$ cat config.mk
export PLATFORM = asap7
export DESIGN_NAME = mem_stage
export DESIGN_NICKNAME = d
export VERILOG_FILES = /design/src/rtl/mem_stage.sv
export SDC_FILE = /design/constraint.sdc
export NUM_CORES = 1
export LEC_CHECK = 0
export BUFFER_PORTS_ARGS = -buffer_cell BUFx2_ASAP7_75t_R
export CORE_MARGIN = 1
export CORE_UTILIZATION = 58
export CORNER = TC
export DETAILED_ROUTE_END_ITERATION = 6
export GPL_TIMING_DRIVEN = 1
export PLACE_DENSITY = 0.87
export SLEW_MARGIN = 20
export SYNTH_ARGS = -nofsm -noshare
export SYNTH_HDL_FRONTEND = slang
export SYNTH_SLANG_ARGS = --single-unit
$ cat constraint.sdc
# times in ps, capacitances in fF
create_clock -name clk -period 1260 [get_ports clk]
set_clock_uncertainty 20 [all_clocks]
set_input_delay 63 -clock clk [delete_from_list [all_inputs] [get_ports clk]]
set_output_delay 63 -clock clk [all_outputs]
set_load 10 [all_outputs]
$ cat src/rtl/mem_stage.sv
// Memory Access stage: issues loads/stores to a single-ported data memory over a
// req/ready handshake, stalls upstream while busy, traps misaligned/timed-out accesses.
module mem_stage #(
  parameter int TIMEOUT = 16
) (
  input  logic        clk,
  input  logic        reset,
  input  logic        enable,
  input  logic [31:0] pc_in_exmem,
  input  logic [31:0] alu_result_in_exmem,
  input  logic [31:0] store_data_in_exmem,
  input  logic [3:0]  Rd_in_exmem,
  input  logic [4:0]  opcode_in_exmem,
  input  logic        reg_write_en_in_exmem,
  input  logic        mem_to_reg_in_exmem,
  input  logic        mem_read_in_exmem,
  input  logic        mem_write_in_exmem,
  output logic        dmem_req,
  output logic        dmem_we,
  output logic [31:0] dmem_addr,
  output logic [31:0] dmem_wdata,
  input  logic        dmem_ready,
  input  logic [31:0] dmem_rdata,
  output logic        stall_out,
  output logic [31:0] pc_out_memwb,
  output logic [31:0] alu_result_out_memwb,
  output logic [31:0] mem_read_data_out_memwb,
  output logic [3:0]  Rd_out_memwb,
  output logic [4:0]  opcode_out_memwb,
  output logic        reg_write_en_out_memwb,
  output logic        mem_to_reg_out_memwb,
  output logic        fault,
  output logic [31:0] fault_pc
);

  localparam int CNT_W = ($clog2(TIMEOUT) > 5) ? $clog2(TIMEOUT) : 5;
  localparam logic [CNT_W-1:0] CNT_LAST = CNT_W'(TIMEOUT - 1);

  typedef enum logic {IDLE, ACCESS} state_t;

  typedef struct packed {
    logic [31:0] pc;
    logic [31:0] alu;
    logic [31:0] mrd;
    logic [3:0]  rd;
    logic [4:0]  op;
    logic        rwe;
    logic        m2r;
  } memwb_t;

  function automatic memwb_t pack_memwb(input logic [31:0] pc, input logic [31:0] alu,
                                        input logic [31:0] mrd, input logic [3:0] rd,
                                        input logic [4:0] op, input logic rwe,
                                        input logic m2r);
    memwb_t w;
    w.pc  = pc;
    w.alu = alu;
    w.mrd = mrd;
    w.rd  = rd;
    w.op  = op;
    w.rwe = rwe;
    w.m2r = m2r;
    return w;
  endfunction

  state_t           state;
  logic [CNT_W-1:0] cnt;
  memwb_t           memwb_p2;

  // Instruction held while the access is outstanding
  logic [31:0] pc_p1;
  logic [3:0]  rd_p1;
  logic [4:0]  op_p1;
  logic        rwe_p1;
  logic        m2r_p1;
  logic        load_p1;

  logic mem_op, misaligned, launch, access_wait;

  assign mem_op      = mem_read_in_exmem | mem_write_in_exmem;
  assign misaligned  = mem_op & (alu_result_in_exmem[1:0] != 2'b00);
  assign launch      = (state == IDLE) & enable & mem_op & ~misaligned;
  assign access_wait = (state == ACCESS) & ~dmem_ready & (cnt != CNT_LAST);
  assign stall_out   = launch | access_wait;

  assign pc_out_memwb            = memwb_p2.pc;
  assign alu_result_out_memwb    = memwb_p2.alu;
  assign mem_read_data_out_memwb = memwb_p2.mrd;
  assign Rd_out_memwb            = memwb_p2.rd;
  assign opcode_out_memwb        = memwb_p2.op;
  assign reg_write_en_out_memwb  = memwb_p2.rwe;
  assign mem_to_reg_out_memwb    = memwb_p2.m2r;

  always_ff @(posedge clk or posedge reset) begin
    if (reset) begin
      state      <= IDLE;
      cnt        <= '0;
      memwb_p2   <= '0;
      pc_p1      <= '0;
      rd_p1      <= '0;
      op_p1      <= '0;
      rwe_p1     <= 1'b0;
      m2r_p1     <= 1'b0;
      load_p1    <= 1'b0;
      dmem_req   <= 1'b0;
      dmem_we    <= 1'b0;
      dmem_addr  <= '0;
      dmem_wdata <= '0;
      fault      <= 1'b0;
      fault_pc   <= '0;
    end else begin
      case (state)
        IDLE: begin
          if (enable) begin
            if (!mem_op || misaligned) begin
              memwb_p2 <= pack_memwb(pc_in_exmem, alu_result_in_exmem, 32'h0, Rd_in_exmem,
                                     opcode_in_exmem, reg_write_en_in_exmem & ~misaligned,
                                     mem_to_reg_in_exmem);
              if (misaligned) begin
                fault <= 1'b1;
                if (!fault) fault_pc <= pc_in_exmem;
              end
            end else begin
              // Both read and write set is treated as a load
              dmem_req   <= 1'b1;
              dmem_we    <= mem_write_in_exmem & ~mem_read_in_exmem;
              dmem_addr  <= alu_result_in_exmem;
              dmem_wdata <= store_data_in_exmem;
              cnt        <= '0;
              pc_p1      <= pc_in_exmem;
              rd_p1      <= Rd_in_exmem;
              op_p1      <= opcode_in_exmem;
              rwe_p1     <= reg_write_en_in_exmem;
              m2r_p1     <= mem_to_reg_in_exmem;
              load_p1    <= mem_read_in_exmem;
              memwb_p2   <= '0;
              state      <= ACCESS;
            end
          end
        end
        ACCESS: begin
          if (dmem_ready) begin
            memwb_p2 <= pack_memwb(pc_p1, dmem_addr, load_p1 ? dmem_rdata : 32'h0, rd_p1,
                                   op_p1, rwe_p1, m2r_p1);
            dmem_req <= 1'b0;
            state    <= IDLE;
          end else if (cnt == CNT_LAST) begin
            memwb_p2 <= pack_memwb(pc_p1, dmem_addr, 32'h0, rd_p1, op_p1, 1'b0, m2r_p1);
            fault    <= 1'b1;
            if (!fault) fault_pc <= pc_p1;
            dmem_req <= 1'b0;
            state    <= IDLE;
          end else begin
            cnt      <= cnt + 1'b1;
            memwb_p2 <= '0;
          end
        end
        default: state <= IDLE;
      endcase
    end
  end

endmodule

$ cat asap7_excerpts/config.mk
# Some lines of asap7/config.mk
# The design's config.mk overrides what is set with ?=.
export DONT_USE_CELLS          = *x1p*_ASAP7* *xp*_ASAP7*
export DONT_USE_CELLS          += SDF* ICG*
export MIN_ROUTING_LAYER       ?= M2
export MIN_CLK_ROUTING_LAYER   ?= M4
export MAX_ROUTING_LAYER       ?= M7
$ cat asap7_excerpts/tech.lef
# Some lines of asap7/lef/asap7_tech_1x_201209.lef
LAYER M2
  TYPE ROUTING ;
  DIRECTION HORIZONTAL ;
  WIDTH 0.018 ;
  PITCH 0.045 0.036 ;
END M2
LAYER M3
  TYPE ROUTING ;
  DIRECTION VERTICAL ;
  PITCH 0.036 ;
  WIDTH 0.018 ;
END M3
LAYER M4
  TYPE ROUTING ;
  DIRECTION HORIZONTAL ;
  PITCH 0.048 ;
  WIDTH 0.024 ;
END M4
LAYER M5
  TYPE ROUTING ;
  DIRECTION VERTICAL ;
  PITCH 0.048 ;
  WIDTH 0.024 ;
END M5
LAYER M6
  TYPE ROUTING ;
  DIRECTION HORIZONTAL ;
  PITCH 0.064 ;
  WIDTH 0.032 ;
END M6
LAYER M7
  TYPE ROUTING ;
  DIRECTION VERTICAL ;
  PITCH 0.064 ;
  WIDTH 0.032 ;
  TYPE ROUTING ;
  DIRECTION VERTICAL ;
END M7
# Some lines of asap7/lef/asap7sc7p5t_28_R_1x_220121a.lef
SITE asap7sc7p5t
  CLASS CORE ;
  SIZE 0.054 BY 0.270 ;
END asap7sc7p5t
$ cat asap7_excerpts/setRC.tcl
# Some lines of asap7/setRC.tcl
# kohm/um and fF/um, for estimates until the routed wires are extracted.
set_layer_rc -layer M2 -resistance 4.62311E-02 -capacitance 1.84542E-01
set_layer_rc -layer M3 -resistance 3.63251E-02 -capacitance 1.53955E-01
set_layer_rc -layer M4 -resistance 2.03083E-02 -capacitance 1.89434E-01
set_layer_rc -layer M5 -resistance 1.93005E-02 -capacitance 1.71593E-01
set_layer_rc -layer M6 -resistance 1.18619E-02 -capacitance 1.76146E-01
set_layer_rc -layer M7 -resistance 1.25311E-02 -capacitance 1.47030E-01
set_wire_rc -signal -resistance 3.23151E-02 -capacitance 1.73323E-01
set_wire_rc -clock -resistance 5.13971E-02 -capacitance 1.44549E-01
$ cat asap7_excerpts/cells.lib
/* Excerpt of the cell library that the flow read, with its values unchanged. It holds, for a
   selection of cell families, the type with the most instances after synthesis of run 1. Some cells
   of the worst setup path after layout of run 1 are included. Delay tables are given for some arcs
   of that path, cut to the rows and columns near its slews and loads. Of an arc's conditions, only
   those that set its delay on the path are kept. The other tables are samples, cut to their first
   index points. All files have the units and conditions of the first. Everything else is left out.
   */
/* asap7/lib/NLDM/asap7sc7p5t_INVBUF_RVT_TT_nldm_220122.lib.gz */
library (asap7sc7p5t_INVBUF_RVT_TT_nldm_211120) {
  delay_model : table_lookup;
  capacitive_load_unit (1,ff);
  leakage_power_unit : "1pW";
  time_unit : "1ps";
  voltage_unit : "1V";
  input_threshold_pct_fall : 50;
  input_threshold_pct_rise : 50;
  nom_temperature : 25;
  nom_voltage : 0.7;
  output_threshold_pct_fall : 50;
  output_threshold_pct_rise : 50;
  slew_lower_threshold_pct_fall : 10;
  slew_lower_threshold_pct_rise : 10;
  slew_upper_threshold_pct_fall : 90;
  slew_upper_threshold_pct_rise : 90;
  operating_conditions (PVT_0P7V_25C) {
    process : 1;
    temperature : 25;
    voltage : 0.7;
  }
  lu_table_template (delay_template_7x7_x1) {
    variable_1 : input_net_transition;
    variable_2 : total_output_net_capacitance;
  }
  cell (BUFx2_ASAP7_75t_R) {
    area : 0.0729;
    pin (Y) {
      direction : output;
      function : "A";
      timing () {
        related_pin : "A";
        timing_sense : positive_unate;
        timing_type : combinational;
        cell_fall (delay_template_7x7_x1) {
          index_1 ("20, 40, 80");
          index_2 ("5.76, 11.52");
          values ( \
            "32.0155, 41.7962", \
            "38.7057, 48.4234", \
            "48.1008, 57.9234" \
          );
        }
      }
    }
    pin (A) {
      direction : input;
      capacitance : 0.534279;
      rise_capacitance : 0.534279;
      fall_capacitance : 0.53423;
    }
  }
  cell (BUFx6f_ASAP7_75t_R) {
    area : 0.1458;
    pin (Y) {
      direction : output;
      function : "A";
      timing () {
        related_pin : "A";
        timing_sense : positive_unate;
        timing_type : combinational;
        cell_rise (delay_template_7x7_x1) {
          index_1 ("80, 160");
          index_2 ("23.04, 46.08, 92.16, 184.32");
          values ( \
            "46.4557, 61.9693, 92.7839, 154.335", \
            "55.9021, 71.342, 102.21, 164.215" \
          );
        }
      }
    }
    pin (A) {
      direction : input;
      capacitance : 1.20287;
      rise_capacitance : 1.20169;
      fall_capacitance : 1.20287;
    }
  }
  cell (INVx1_ASAP7_75t_R) {
    area : 0.04374;
    leakage_power () {
      value : 51.1588;
    }
    pin (Y) {
      direction : output;
      function : "!A";
    }
    pin (A) {
      direction : input;
      capacitance : 0.619928;
      rise_capacitance : 0.619928;
      fall_capacitance : 0.619647;
    }
  }
}
/* asap7/lib/NLDM/asap7sc7p5t_OA_RVT_TT_nldm_211120.lib.gz */
library (asap7sc7p5t_OA_RVT_TT_nldm_211120) {
  lu_table_template (delay_template_7x7_x1) {
    variable_1 : input_net_transition;
    variable_2 : total_output_net_capacitance;
  }
  cell (OA21x2_ASAP7_75t_R) {
    area : 0.10206;
    leakage_power () {
      value : 177.822;
    }
    pin (Y) {
      direction : output;
      function : "(A1 * B) + (A2 * B)";
    }
    pin (A1) {
      direction : input;
      capacitance : 0.554684;
      rise_capacitance : 0.547145;
      fall_capacitance : 0.554684;
    }
    pin (A2) {
      direction : input;
      capacitance : 0.584891;
      rise_capacitance : 0.583924;
      fall_capacitance : 0.584891;
    }
    pin (B) {
      direction : input;
      capacitance : 0.572654;
      rise_capacitance : 0.572654;
      fall_capacitance : 0.565111;
    }
  }
  cell (OAI21x1_ASAP7_75t_R) {
    area : 0.11664;
    pin (Y) {
      direction : output;
      function : "(!A1 * !A2) + (!B)";
      timing () {
        related_pin : "B";
        timing_sense : negative_unate;
        timing_type : combinational;
        when : "(!A1 * A2)";
        cell_fall (delay_template_7x7_x1) {
          index_1 ("80, 160");
          index_2 ("1.44, 2.88, 5.76");
          values ( \
            "25.3402, 32.9824, 45.1841", \
            "32.9743, 43.1117, 59.5788" \
          );
        }
      }
    }
    pin (A1) {
      direction : input;
      capacitance : 1.1124;
      rise_capacitance : 1.1124;
      fall_capacitance : 1.09705;
    }
    pin (A2) {
      direction : input;
      capacitance : 0.952497;
      rise_capacitance : 0.952497;
      fall_capacitance : 0.952422;
    }
    pin (B) {
      direction : input;
      capacitance : 1.25069;
      rise_capacitance : 1.24855;
      fall_capacitance : 1.25069;
    }
  }
}
/* asap7/lib/NLDM/asap7sc7p5t_SEQ_RVT_TT_nldm_220123.lib */
library (asap7sc7p5t_SEQ_RVT_TT_nldm_220123) {
  lu_table_template (delay_template_7x7) {
    variable_1 : input_net_transition;
    variable_2 : total_output_net_capacitance;
  }
  power_lut_template (passive_power_template_7x1) {
    variable_1 : input_transition_time;
  }
  cell (DFFASRHQNx1_ASAP7_75t_R) {
    area : 0.37908;
    leakage_power () {
      value : 288.555;
    }
    pin (QN) {
      direction : output;
      function : "IQN";
      timing () {
        related_pin : "CLK";
        timing_sense : non_unate;
        timing_type : rising_edge;
        cell_fall (delay_template_7x7) {
          index_1 ("5, 10, 20, 40");
          index_2 ("1.44, 2.88");
          values ( \
            "58.133, 67.2161", \
            "59.8579, 68.9454", \
            "63.2169, 72.3062", \
            "68.8819, 77.9739" \
          );
        }
      }
    }
    pin (CLK) {
      direction : input;
      capacitance : 0.462899;
      rise_capacitance : 0.462899;
      fall_capacitance : 0.461096;
      internal_power () {
        when : "(!D * !RESETN * !SETN * !QN)";
        rise_power (passive_power_template_7x1) {
          index_1 ("5, 10, 20");
          values ( \
            "0.267014, 0.264108, 0.259228" \
          );
        }
      }
    }
    pin (D) {
      direction : input;
      capacitance : 0.561679;
      rise_capacitance : 0.561679;
      fall_capacitance : 0.558755;
    }
    pin (RESETN) {
      direction : input;
      capacitance : 0.73979;
      rise_capacitance : 0.73979;
      fall_capacitance : 0.737324;
    }
    pin (SETN) {
      direction : input;
      capacitance : 1.07945;
      rise_capacitance : 1.07724;
      fall_capacitance : 1.07945;
    }
    ff (IQN,IQNN) {
      clear : "!SETN";
      clocked_on : "CLK";
      next_state : "!D";
      preset : "!RESETN";
    }
  }
}
/* asap7/lib/NLDM/asap7sc7p5t_SIMPLE_RVT_TT_nldm_211120.lib.gz */
library (asap7sc7p5t_SIMPLE_RVT_TT_nldm_211120) {
  lu_table_template (delay_template_7x7_x1) {
    variable_1 : input_net_transition;
    variable_2 : total_output_net_capacitance;
  }
  cell (NAND2x1_ASAP7_75t_R) {
    area : 0.08748;
    leakage_power () {
      value : 91.2355;
    }
    pin (Y) {
      direction : output;
      function : "(!A) + (!B)";
      timing () {
        related_pin : "A";
        timing_sense : negative_unate;
        timing_type : combinational;
        cell_rise (delay_template_7x7_x1) {
          index_1 ("20, 40, 80");
          index_2 ("0.72, 1.44, 2.88, 5.76");
          values ( \
            "15.7507, 18.7545, 24.5881, 36.0576", \
            "21.3315, 25.3203, 32.1452, 43.7216", \
            "29.1912, 34.8475, 43.9521, 58.3469" \
          );
        }
      }
    }
    pin (A) {
      direction : input;
      capacitance : 0.990183;
      rise_capacitance : 0.990183;
      fall_capacitance : 0.953971;
    }
    pin (B) {
      direction : input;
      capacitance : 0.990331;
      rise_capacitance : 0.988843;
      fall_capacitance : 0.990331;
    }
  }
  cell (OR4x1_ASAP7_75t_R) {
    area : 0.10206;
    pin (Y) {
      direction : output;
      function : "(A) + (B) + (C) + (D)";
      timing () {
        related_pin : "C";
        timing_sense : positive_unate;
        timing_type : combinational;
        cell_rise (delay_template_7x7_x1) {
          index_1 ("20, 40, 80");
          index_2 ("5.76, 11.52");
          values ( \
            "39.8909, 62.6839", \
            "44.5532, 67.3715", \
            "50.7206, 73.5779" \
          );
        }
      }
    }
    pin (A) {
      direction : input;
      capacitance : 0.596175;
      rise_capacitance : 0.596175;
      fall_capacitance : 0.592498;
    }
    pin (B) {
      direction : input;
      capacitance : 0.551855;
      rise_capacitance : 0.541074;
      fall_capacitance : 0.551855;
    }
    pin (C) {
      direction : input;
      capacitance : 0.547777;
      rise_capacitance : 0.537029;
      fall_capacitance : 0.547777;
    }
    pin (D) {
      direction : input;
      capacitance : 0.567232;
      rise_capacitance : 0.554792;
      fall_capacitance : 0.567232;
    }
  }
}
# The excerpt's cells in the synthesized netlist of run 1
[synth_cell_usage]
columns = ["cell_type", "count", "total_area_um2"]
rows = [
  ["DFFASRHQNx1", 256, 97.044],
  ["INVx1", 256, 11.197],
  ["NAND2x1", 142, 12.422],
  ["OA21x2", 109, 11.125],
  ["BUFx2", 48, 3.499],
  ["OAI21x1", 5, 0.583],
  ["OR4x1", 3, 0.306],
  ["BUFx6f", 2, 0.292],
  ["types not in the excerpt (17)", 229, 30.195],
  ["total", 1050, 166.664],
]

# Worst setup path after layout of run 1, arc by arc
# Loads are pin plus wire capacitance. Wire resistance can move a delay away from a plain table lookup.
[layout_launch]
kind = "register -> output"
launch_clk_at_ps = 102.9
[layout_path_arcs]
columns = ["cell_type", "arc", "edges", "wire_delay_in_ps", "input_transition_ps", "fanout", "load_cap_fF", "cell_delay_ps"]
rows = [
  ["DFFASRHQNx1", "CLK to QN", "rise to fall", 0.0, 16.7, 2, 1.92, 65.1],
  ["NAND2x1", "A to Y", "fall to rise", 0.2, 31.9, 2, 1.52, 23.0],
  ["OR4x1", "C to Y", "rise to rise", 0.2, 24.5, 9, 9.20, 53.7],
  ["BUFx6f", "A to Y", "rise to rise", 1.3, 88.3, 73, 71.45, 63.8],
  ["OAI21x1", "B to Y", "rise to fall", 12.5, 130.9, 5, 4.85, 49.3],
  ["BUFx2", "A to Y", "fall to fall", 0.6, 61.8, 1, 10.94, 51.4],
]
[layout_capture]
arrival_time_ps = 426.0
required_ps = 1177.0
setup_slack_ps = 751.0

==> run_results.csv, run 1 <==
group,metric,value,unit
outcome,status,"complete, but fails checks",
outcome,violations,"max-slew violations",
timing,slew_headroom,-31.39,%
layout,area_growth,46.87,%
clock_tree,ctsResizeCount,0,
timing,min_period,509.0,ps
timing,finalMaxSlewViolations,108,
logic_synthesis,synth_warnings,1,
power,p_leak,174.0,nW
global_routing,grt_usage,17.23,%
power,power_density,3491,nW/µm²
critical_path,ff2ff_path_depth,7,
clock_tree,path_clk_slew,17,ps
min_path,hp-class,"in -> reg",
layout,drive_gt1_share,53.64,%
timing,finalSetupTns,0,ps
routing,drt-vias-per-instance,7.373,
layout,fin_util,86.51,%
routing,ant_nets,0,
timing,hold_viol_final,0,
logic_synthesis,synth-seq-cells,256,
routing,routedWlPerCell,2.699,µm
logic_synthesis,syn_avg_cell_area,0.1587,µm²
clock_tree,htreeDepth,1,
logic_synthesis,synth_top_area_share,58.23,%
layout,n_antenna_cell,0,
critical_path,endpoint_kind,"primary output",
place,place_congestion,0.5760,
place,dp_hpwl,2.742,mm
logic_synthesis,synth.area.top_cells,"DFFASRHQNx1, AO222x2, NAND2x1",
clock_tree,cts.sinks,256,
clock_tree,tritoncts,"built",
floorplanning,io_pins,352,
floorplanning,rows,62,
critical_path,worstSetupEndpoint,"stall_out",
logic_synthesis,synth.largest_area_cell,"DFFASRHQNx1",
logic_synthesis,syn_area,166.7,µm²
timing,finalSetupViolCount,0,
place,numPortBuffers,351,
logic_synthesis,synth_commonest_cells,"DFFASRHQNx1, INVx1, NAND2x1",
layout,stdcell_area,244.8,µm²
flow_run,cap_violations,0,
logic_synthesis,syn_inst,1050,
place,dpl_cell_area,202.5,µm²
critical_path,path_class,"reg -> out",
critical_path,cp.arrival,426,ps
clock_tree,hold_buffers,355,
critical_path,cpPeakStageDelay,65,ps
floorplanning,die_width,18.95,µm
critical_path,startpoint_type,"flop",
logic_synthesis,synthArstFlopShare,100.0,%
floorplanning,core,282.9,µm²
routing,first_pass_iters,4,
clock_tree,insertion_delay,105,ps
routing,vias,16420,
global_routing,grt_max_degree,183,
routing,drt_iter0_markers,572,
clock_tree,cts_root_buf,"BUFx4",
floorplanning,die-height,18.95,µm
timing,worst_pin_slew,420.4,ps
critical_path,r2r-start,"state",
timing,clock.fmax,1.964,GHz
clock_tree,clock_path_buffers,3,
floorplanning,start_util,58.90,%
floorplanning,dieArea,359.1,µm²
critical_path,path_max_fanout,73,
global_routing,first_global_vias,14272,
power,ir_worst_vdd,1677,µV
critical_path,worstPathCellList,"NAND2x1, OR4x1, BUFx6f, OAI21x1, BUFx2",
layout,nets,2224,
routing,drc,0,
critical_path,timing.rr.end,"dmem_wdata[11]",
critical_path,slowest_stage,"DFFASRHQNx1",
logic_synthesis,yosys.cell_types.count,25,
logic_synthesis,yosysSeqAreaShare,58.23,%
critical_path,rrSetupSlack,827,ps
routing,totalWireLength,6.010,mm
timing,rsz0062_at_grt,"false",
critical_path,startpoint,"state",
clock_tree,cts_setup_buffers,0,
global_routing,grt_pass1_wl,7.866,mm
critical_path,critPathRequiredTime,1177,ps
timing,fin_crit_sh,40.40,%
clock_tree,numCtsBuffers,30,
logic_synthesis,synth-main-ff-cell,"DFFASRHQNx1",
global_routing,gr-total-overflow,0,
state kept, by name, indices dropped and copies added, names as in the netlist, 4 cells and up:
register and flops:
dmem_addr 32, pc_out_memwb 32, opcode_out_memwb 5, rd_p1 4, op_p1 5, mem_read_data_out_memwb 32
fault_pc 32, cnt 5, Rd_out_memwb 4, dmem_wdata 32, pc_p1 32, alu_result_out_memwb 32
stage by stage:
step                setup slack [ps]  hold slack [ps]  cells  total power, mW
CTS                            677.7           -33.99   2125           0.8175
floorplan                      470.6            35.13   1305           0.5208
detailed placement             760.9            39.48   1714           0.5800
global route                   740.6          -0.2437   2227           0.8666
global placement               764.8            37.18   1712           0.5753
finish                         751.0            3.241   2227           0.8545
where the power goes:
part	internal (mW)	switching (mW)	total, mW
clock network	0.126	0.0912	0.217
logic	0.125	0.225	0.350
registers	0.255	0.0324	0.288
metal layers:
layer	up-vias	global-route usage, %	routed length, µm
M7	-	0.1406	0
M2	8343	34.78	1428
M5	4	7.694	484
M1	5298	-	-
M6	0	0	0
M3	2344	35.85	3008
M4	431	6.699	1087
placed cells by master, fill, tap and decap left out:
cell type,instances
BUFx2,813
DFFASRHQNx1,256
TIEHIx1,256
INVx1,255
NAND2x1,142
OA21x2,109
AO222x2,72
BUFx8,40
OA211x2,33
AO32x1,32
AO22x2,30
AND3x1,8
AO21x1,7
BUFx6f,7
OAI21x1,5
AND2x2,5
BUFx3,5
OR3x1,4
OR4x1,3
OR2x2,3
BUFx4,3
BUFx10,3
NOR2x1,2
AOI21x1,2
AO22x1,2
BUFx16f,2
INVx2,1
AND2x4,1
AOI211x1,1
INVx4,1
worst max-delay path: cells and delay by family (launching register included):
kind / cells / cell delay [ps]
compound gates: 1 / 49
simple gates: 2 / 77
flops: 1 / 65
buf+inv: 2 / 115
cell families (layout without fill, tap and decap cells):
family                 after synthesis  after routing  synth area share, %
AO/OA/AOI/OAI                      293            293                22.53
buffers and inverters              332           1130                10.34
flip-flops                         256            256                58.23
other                                1            256              0.02624
AND/OR/NAND/NOR                    168            168                8.879
area by class of cell:
cell class              instances  area [µm²]
multi-input cells             461       52.34
tie cells                     256       11.20
inverters                     257       11.30
well taps                     124       3.616
flip-flops and latches        256       97.04
repair buffers                817       60.77
fillers                       910       38.16
clock buffers                  56       8.515
worst min-delay path by stage:
stage	from	to	cells past startpoint
2_1_floorplan	dmem_req	dmem_req	1
3_3_place_gp	dmem_req	dmem_req	1
3_5_place_dp	dmem_req	dmem_req	1
4_1_cts	pc_in_exmem[27]	pc_p1[27]	2
5_1_grt	alu_result_in_exmem[16]	alu_result_out_memwb[16]	4
6_report	pc_in_exmem[25]	pc_out_memwb[25]	4
Power figures use the tool's default switching activity.
==> run 2: changes to the inputs <==
CORE_UTILIZATION = 54   (was 58)
PLACE_DENSITY = 0.82   (was 0.87)
clock period = 500 ps   (was 1260 ps; I/O delays follow)
==> run 2 against run 1 <==
The flow now finishes without violations; non-clock buffer count rose by 337; combinational power rose to 2.7 times the previous value; critical path depth fell by 1; register-to-register slack got worse by 730 ps; die area rose by 6.6%; largest cell class unchanged; cell count rose by 15%.
==> run_results.csv, run 2 (synthesis gave the netlist of run 1 again) <==
group,metric,value,unit
clock_tree,insertion_delay,104,ps
floorplanning,io_pins,352,
layout,n_antenna_cell,0,
timing,clock.fmax,2.349,GHz
critical_path,cpPeakStageDelay,89,ps
critical_path,cp.arrival,381,ps
power,ir_worst_vdd,3522,µV
critical_path,worstPathCellList,"NAND2x1, OR4x1, OAI21x1, BUFx2",
critical_path,timing.rr.end,"dmem_wdata[2]",
routing,drt-vias-per-instance,7.104,
place,numPortBuffers,351,
routing,wirelength_m2,1.597,mm
place,dp_hpwl,2.746,mm
timing,slew_headroom,36.24,%
routing,drc,0,
critical_path,critPathRequiredTime,455,ps
timing,finalSetupTns,0,ps
floorplanning,start_util,55.13,%
min_path,min_path_cells,7,
routing,totalWireLength,6.543,mm
layout,fin_util,89.11,%
routing,drt_iter0_markers,507,
power,p_leak,197.3,nW
clock_tree,ctsResizeCount,0,
timing,worst_pin_slew,204.0,ps
layout,area_growth,61.65,%
layout,drive_gt1_share,60.01,%
floorplanning,die-height,19.57,µm
global_routing,gr-total-overflow,0,
critical_path,path_class,"reg -> out",
routing,first_pass_iters,4,
floorplanning,dieArea,382.9,µm²
clock_tree,clock_path_buffers,3,
routing,ant_nets,0,
floorplanning,die_width,19.57,µm
global_routing,first_global_vias,13562,
routing,highest_layer,"M7",
global_routing,grt_usage,14.52,%
timing,min_period,425.8,ps
clock_tree,tritoncts,"built",
clock_tree,cts_setup_buffers,0,
timing,finalSetupViolCount,0,
clock_tree,path_clk_slew,17,ps
routing,dr_wl_m4,1.092,mm
layout,final_common_cell,"BUFx2",
floorplanning,core,302.3,µm²
outcome,status,"completed",
critical_path,startpoint_type,"flop",
min_path,hp-class,"in -> reg",
clock_tree,hold_buffers,357,
critical_path,ff2ff_path_depth,6,
critical_path,path_max_fanout,9,
power,power_density,8123,nW/µm²
place,place_congestion,0.5718,
layout,final_cell_mix,"BUFx2, DFFASRHQNx1, TIEHIx1, INVx1, NAND2x1",
global_routing,grt_max_degree,115,
critical_path,endpoint_kind,"primary output",
flow_run,cap_violations,0,
critical_path,rrSetupSlack,98,ps
min_path,holdPathEnd,"mem_read_data_out_memwb[27]",
routing,dr_wl_m3,3.389,mm
critical_path,slowest_stage,"DFFASRHQNx1",
layout,fillers,866,
timing,finalMaxSlewViolations,0,
routing,vias,18228,
clock_tree,htreeDepth,1,
timing,hold_viol_final,0,
clock_tree,cts.sinks,256,
min_path,min_from,"dmem_rdata[27]",
routing,routedWlPerCell,2.550,µm
floorplanning,rows,64,
timing,rsz0062_at_grt,"false",
clock_tree,numCtsBuffers,30,
clock_tree,cts_root_buf,"BUFx4",
critical_path,r2r-start,"state",
layout,nets,2561,
timing,fin_crit_sh,85.15,%
global_routing,grt_pass1_wl,7.245,mm
## run 2: layout make-up
class	instances	area, µm²	share of cell area [%]
flip-flops and latches	256	97.04	36.02
repair buffers	1154	85.57	31.76
multi-input cells	461	52.34	19.43
inverters	257	11.33	4.205
tie cells	256	11.20	4.156
clock buffers	53	8.121	3.014
well taps	128	3.732	1.385
clock inverters	1	0.07290	0.02706
## run 2: worst max path at each step
stage           from                     endpoint  cells after the start
2_1_floorplan  reset              Rd_out_memwb[0]                      1
3_3_place_gp   state   mem_read_data_out_memwb[9]                      3
3_5_place_dp   state  mem_read_data_out_memwb[16]                      3
4_1_cts        state                    stall_out                      4
5_1_grt        state                    stall_out                      4
6_report       state                    stall_out                      4
## run 2: where the power goes
part	internal [mW]	switching [mW]	total, mW
Clock	0.304	0.230	0.533
Combinational	0.348	0.583	0.931
Sequential	0.642	0.0819	0.724
Total	1.29	0.894	2.19
## run 2: through the flow
stage          hold slack [ps]  std cells  worst slack [ps]  total power, mW  instance area (µm²)
2_1_floorplan            11.63       1305             110.0            1.309                177.8
3_3_place_gp             28.25       1726             148.6            1.453                203.2
3_5_place_dp             28.52       1726             143.8            1.460                203.2
4_1_cts                 -72.83       2137             81.01            2.049                237.4
5_1_grt                  2.752       2566             62.31            2.219                269.4
6_report                 5.442       2566             74.23            2.188                269.4
## run 2: worst max-delay path, delay by kind of cell (launching register included)
family	cells	cell delay (ps)
buf+inv	1	49
compound gates	1	45
flops	1	89
simple gates	2	89
## run 2: per-layer routing
metal	GRT usage [%]	up-vias
M6	0.1643	4
M7	0	-
M3	30.51	2460
M2	31.00	9368
M1	-	5970
M5	4.352	4
M4	5.447	422
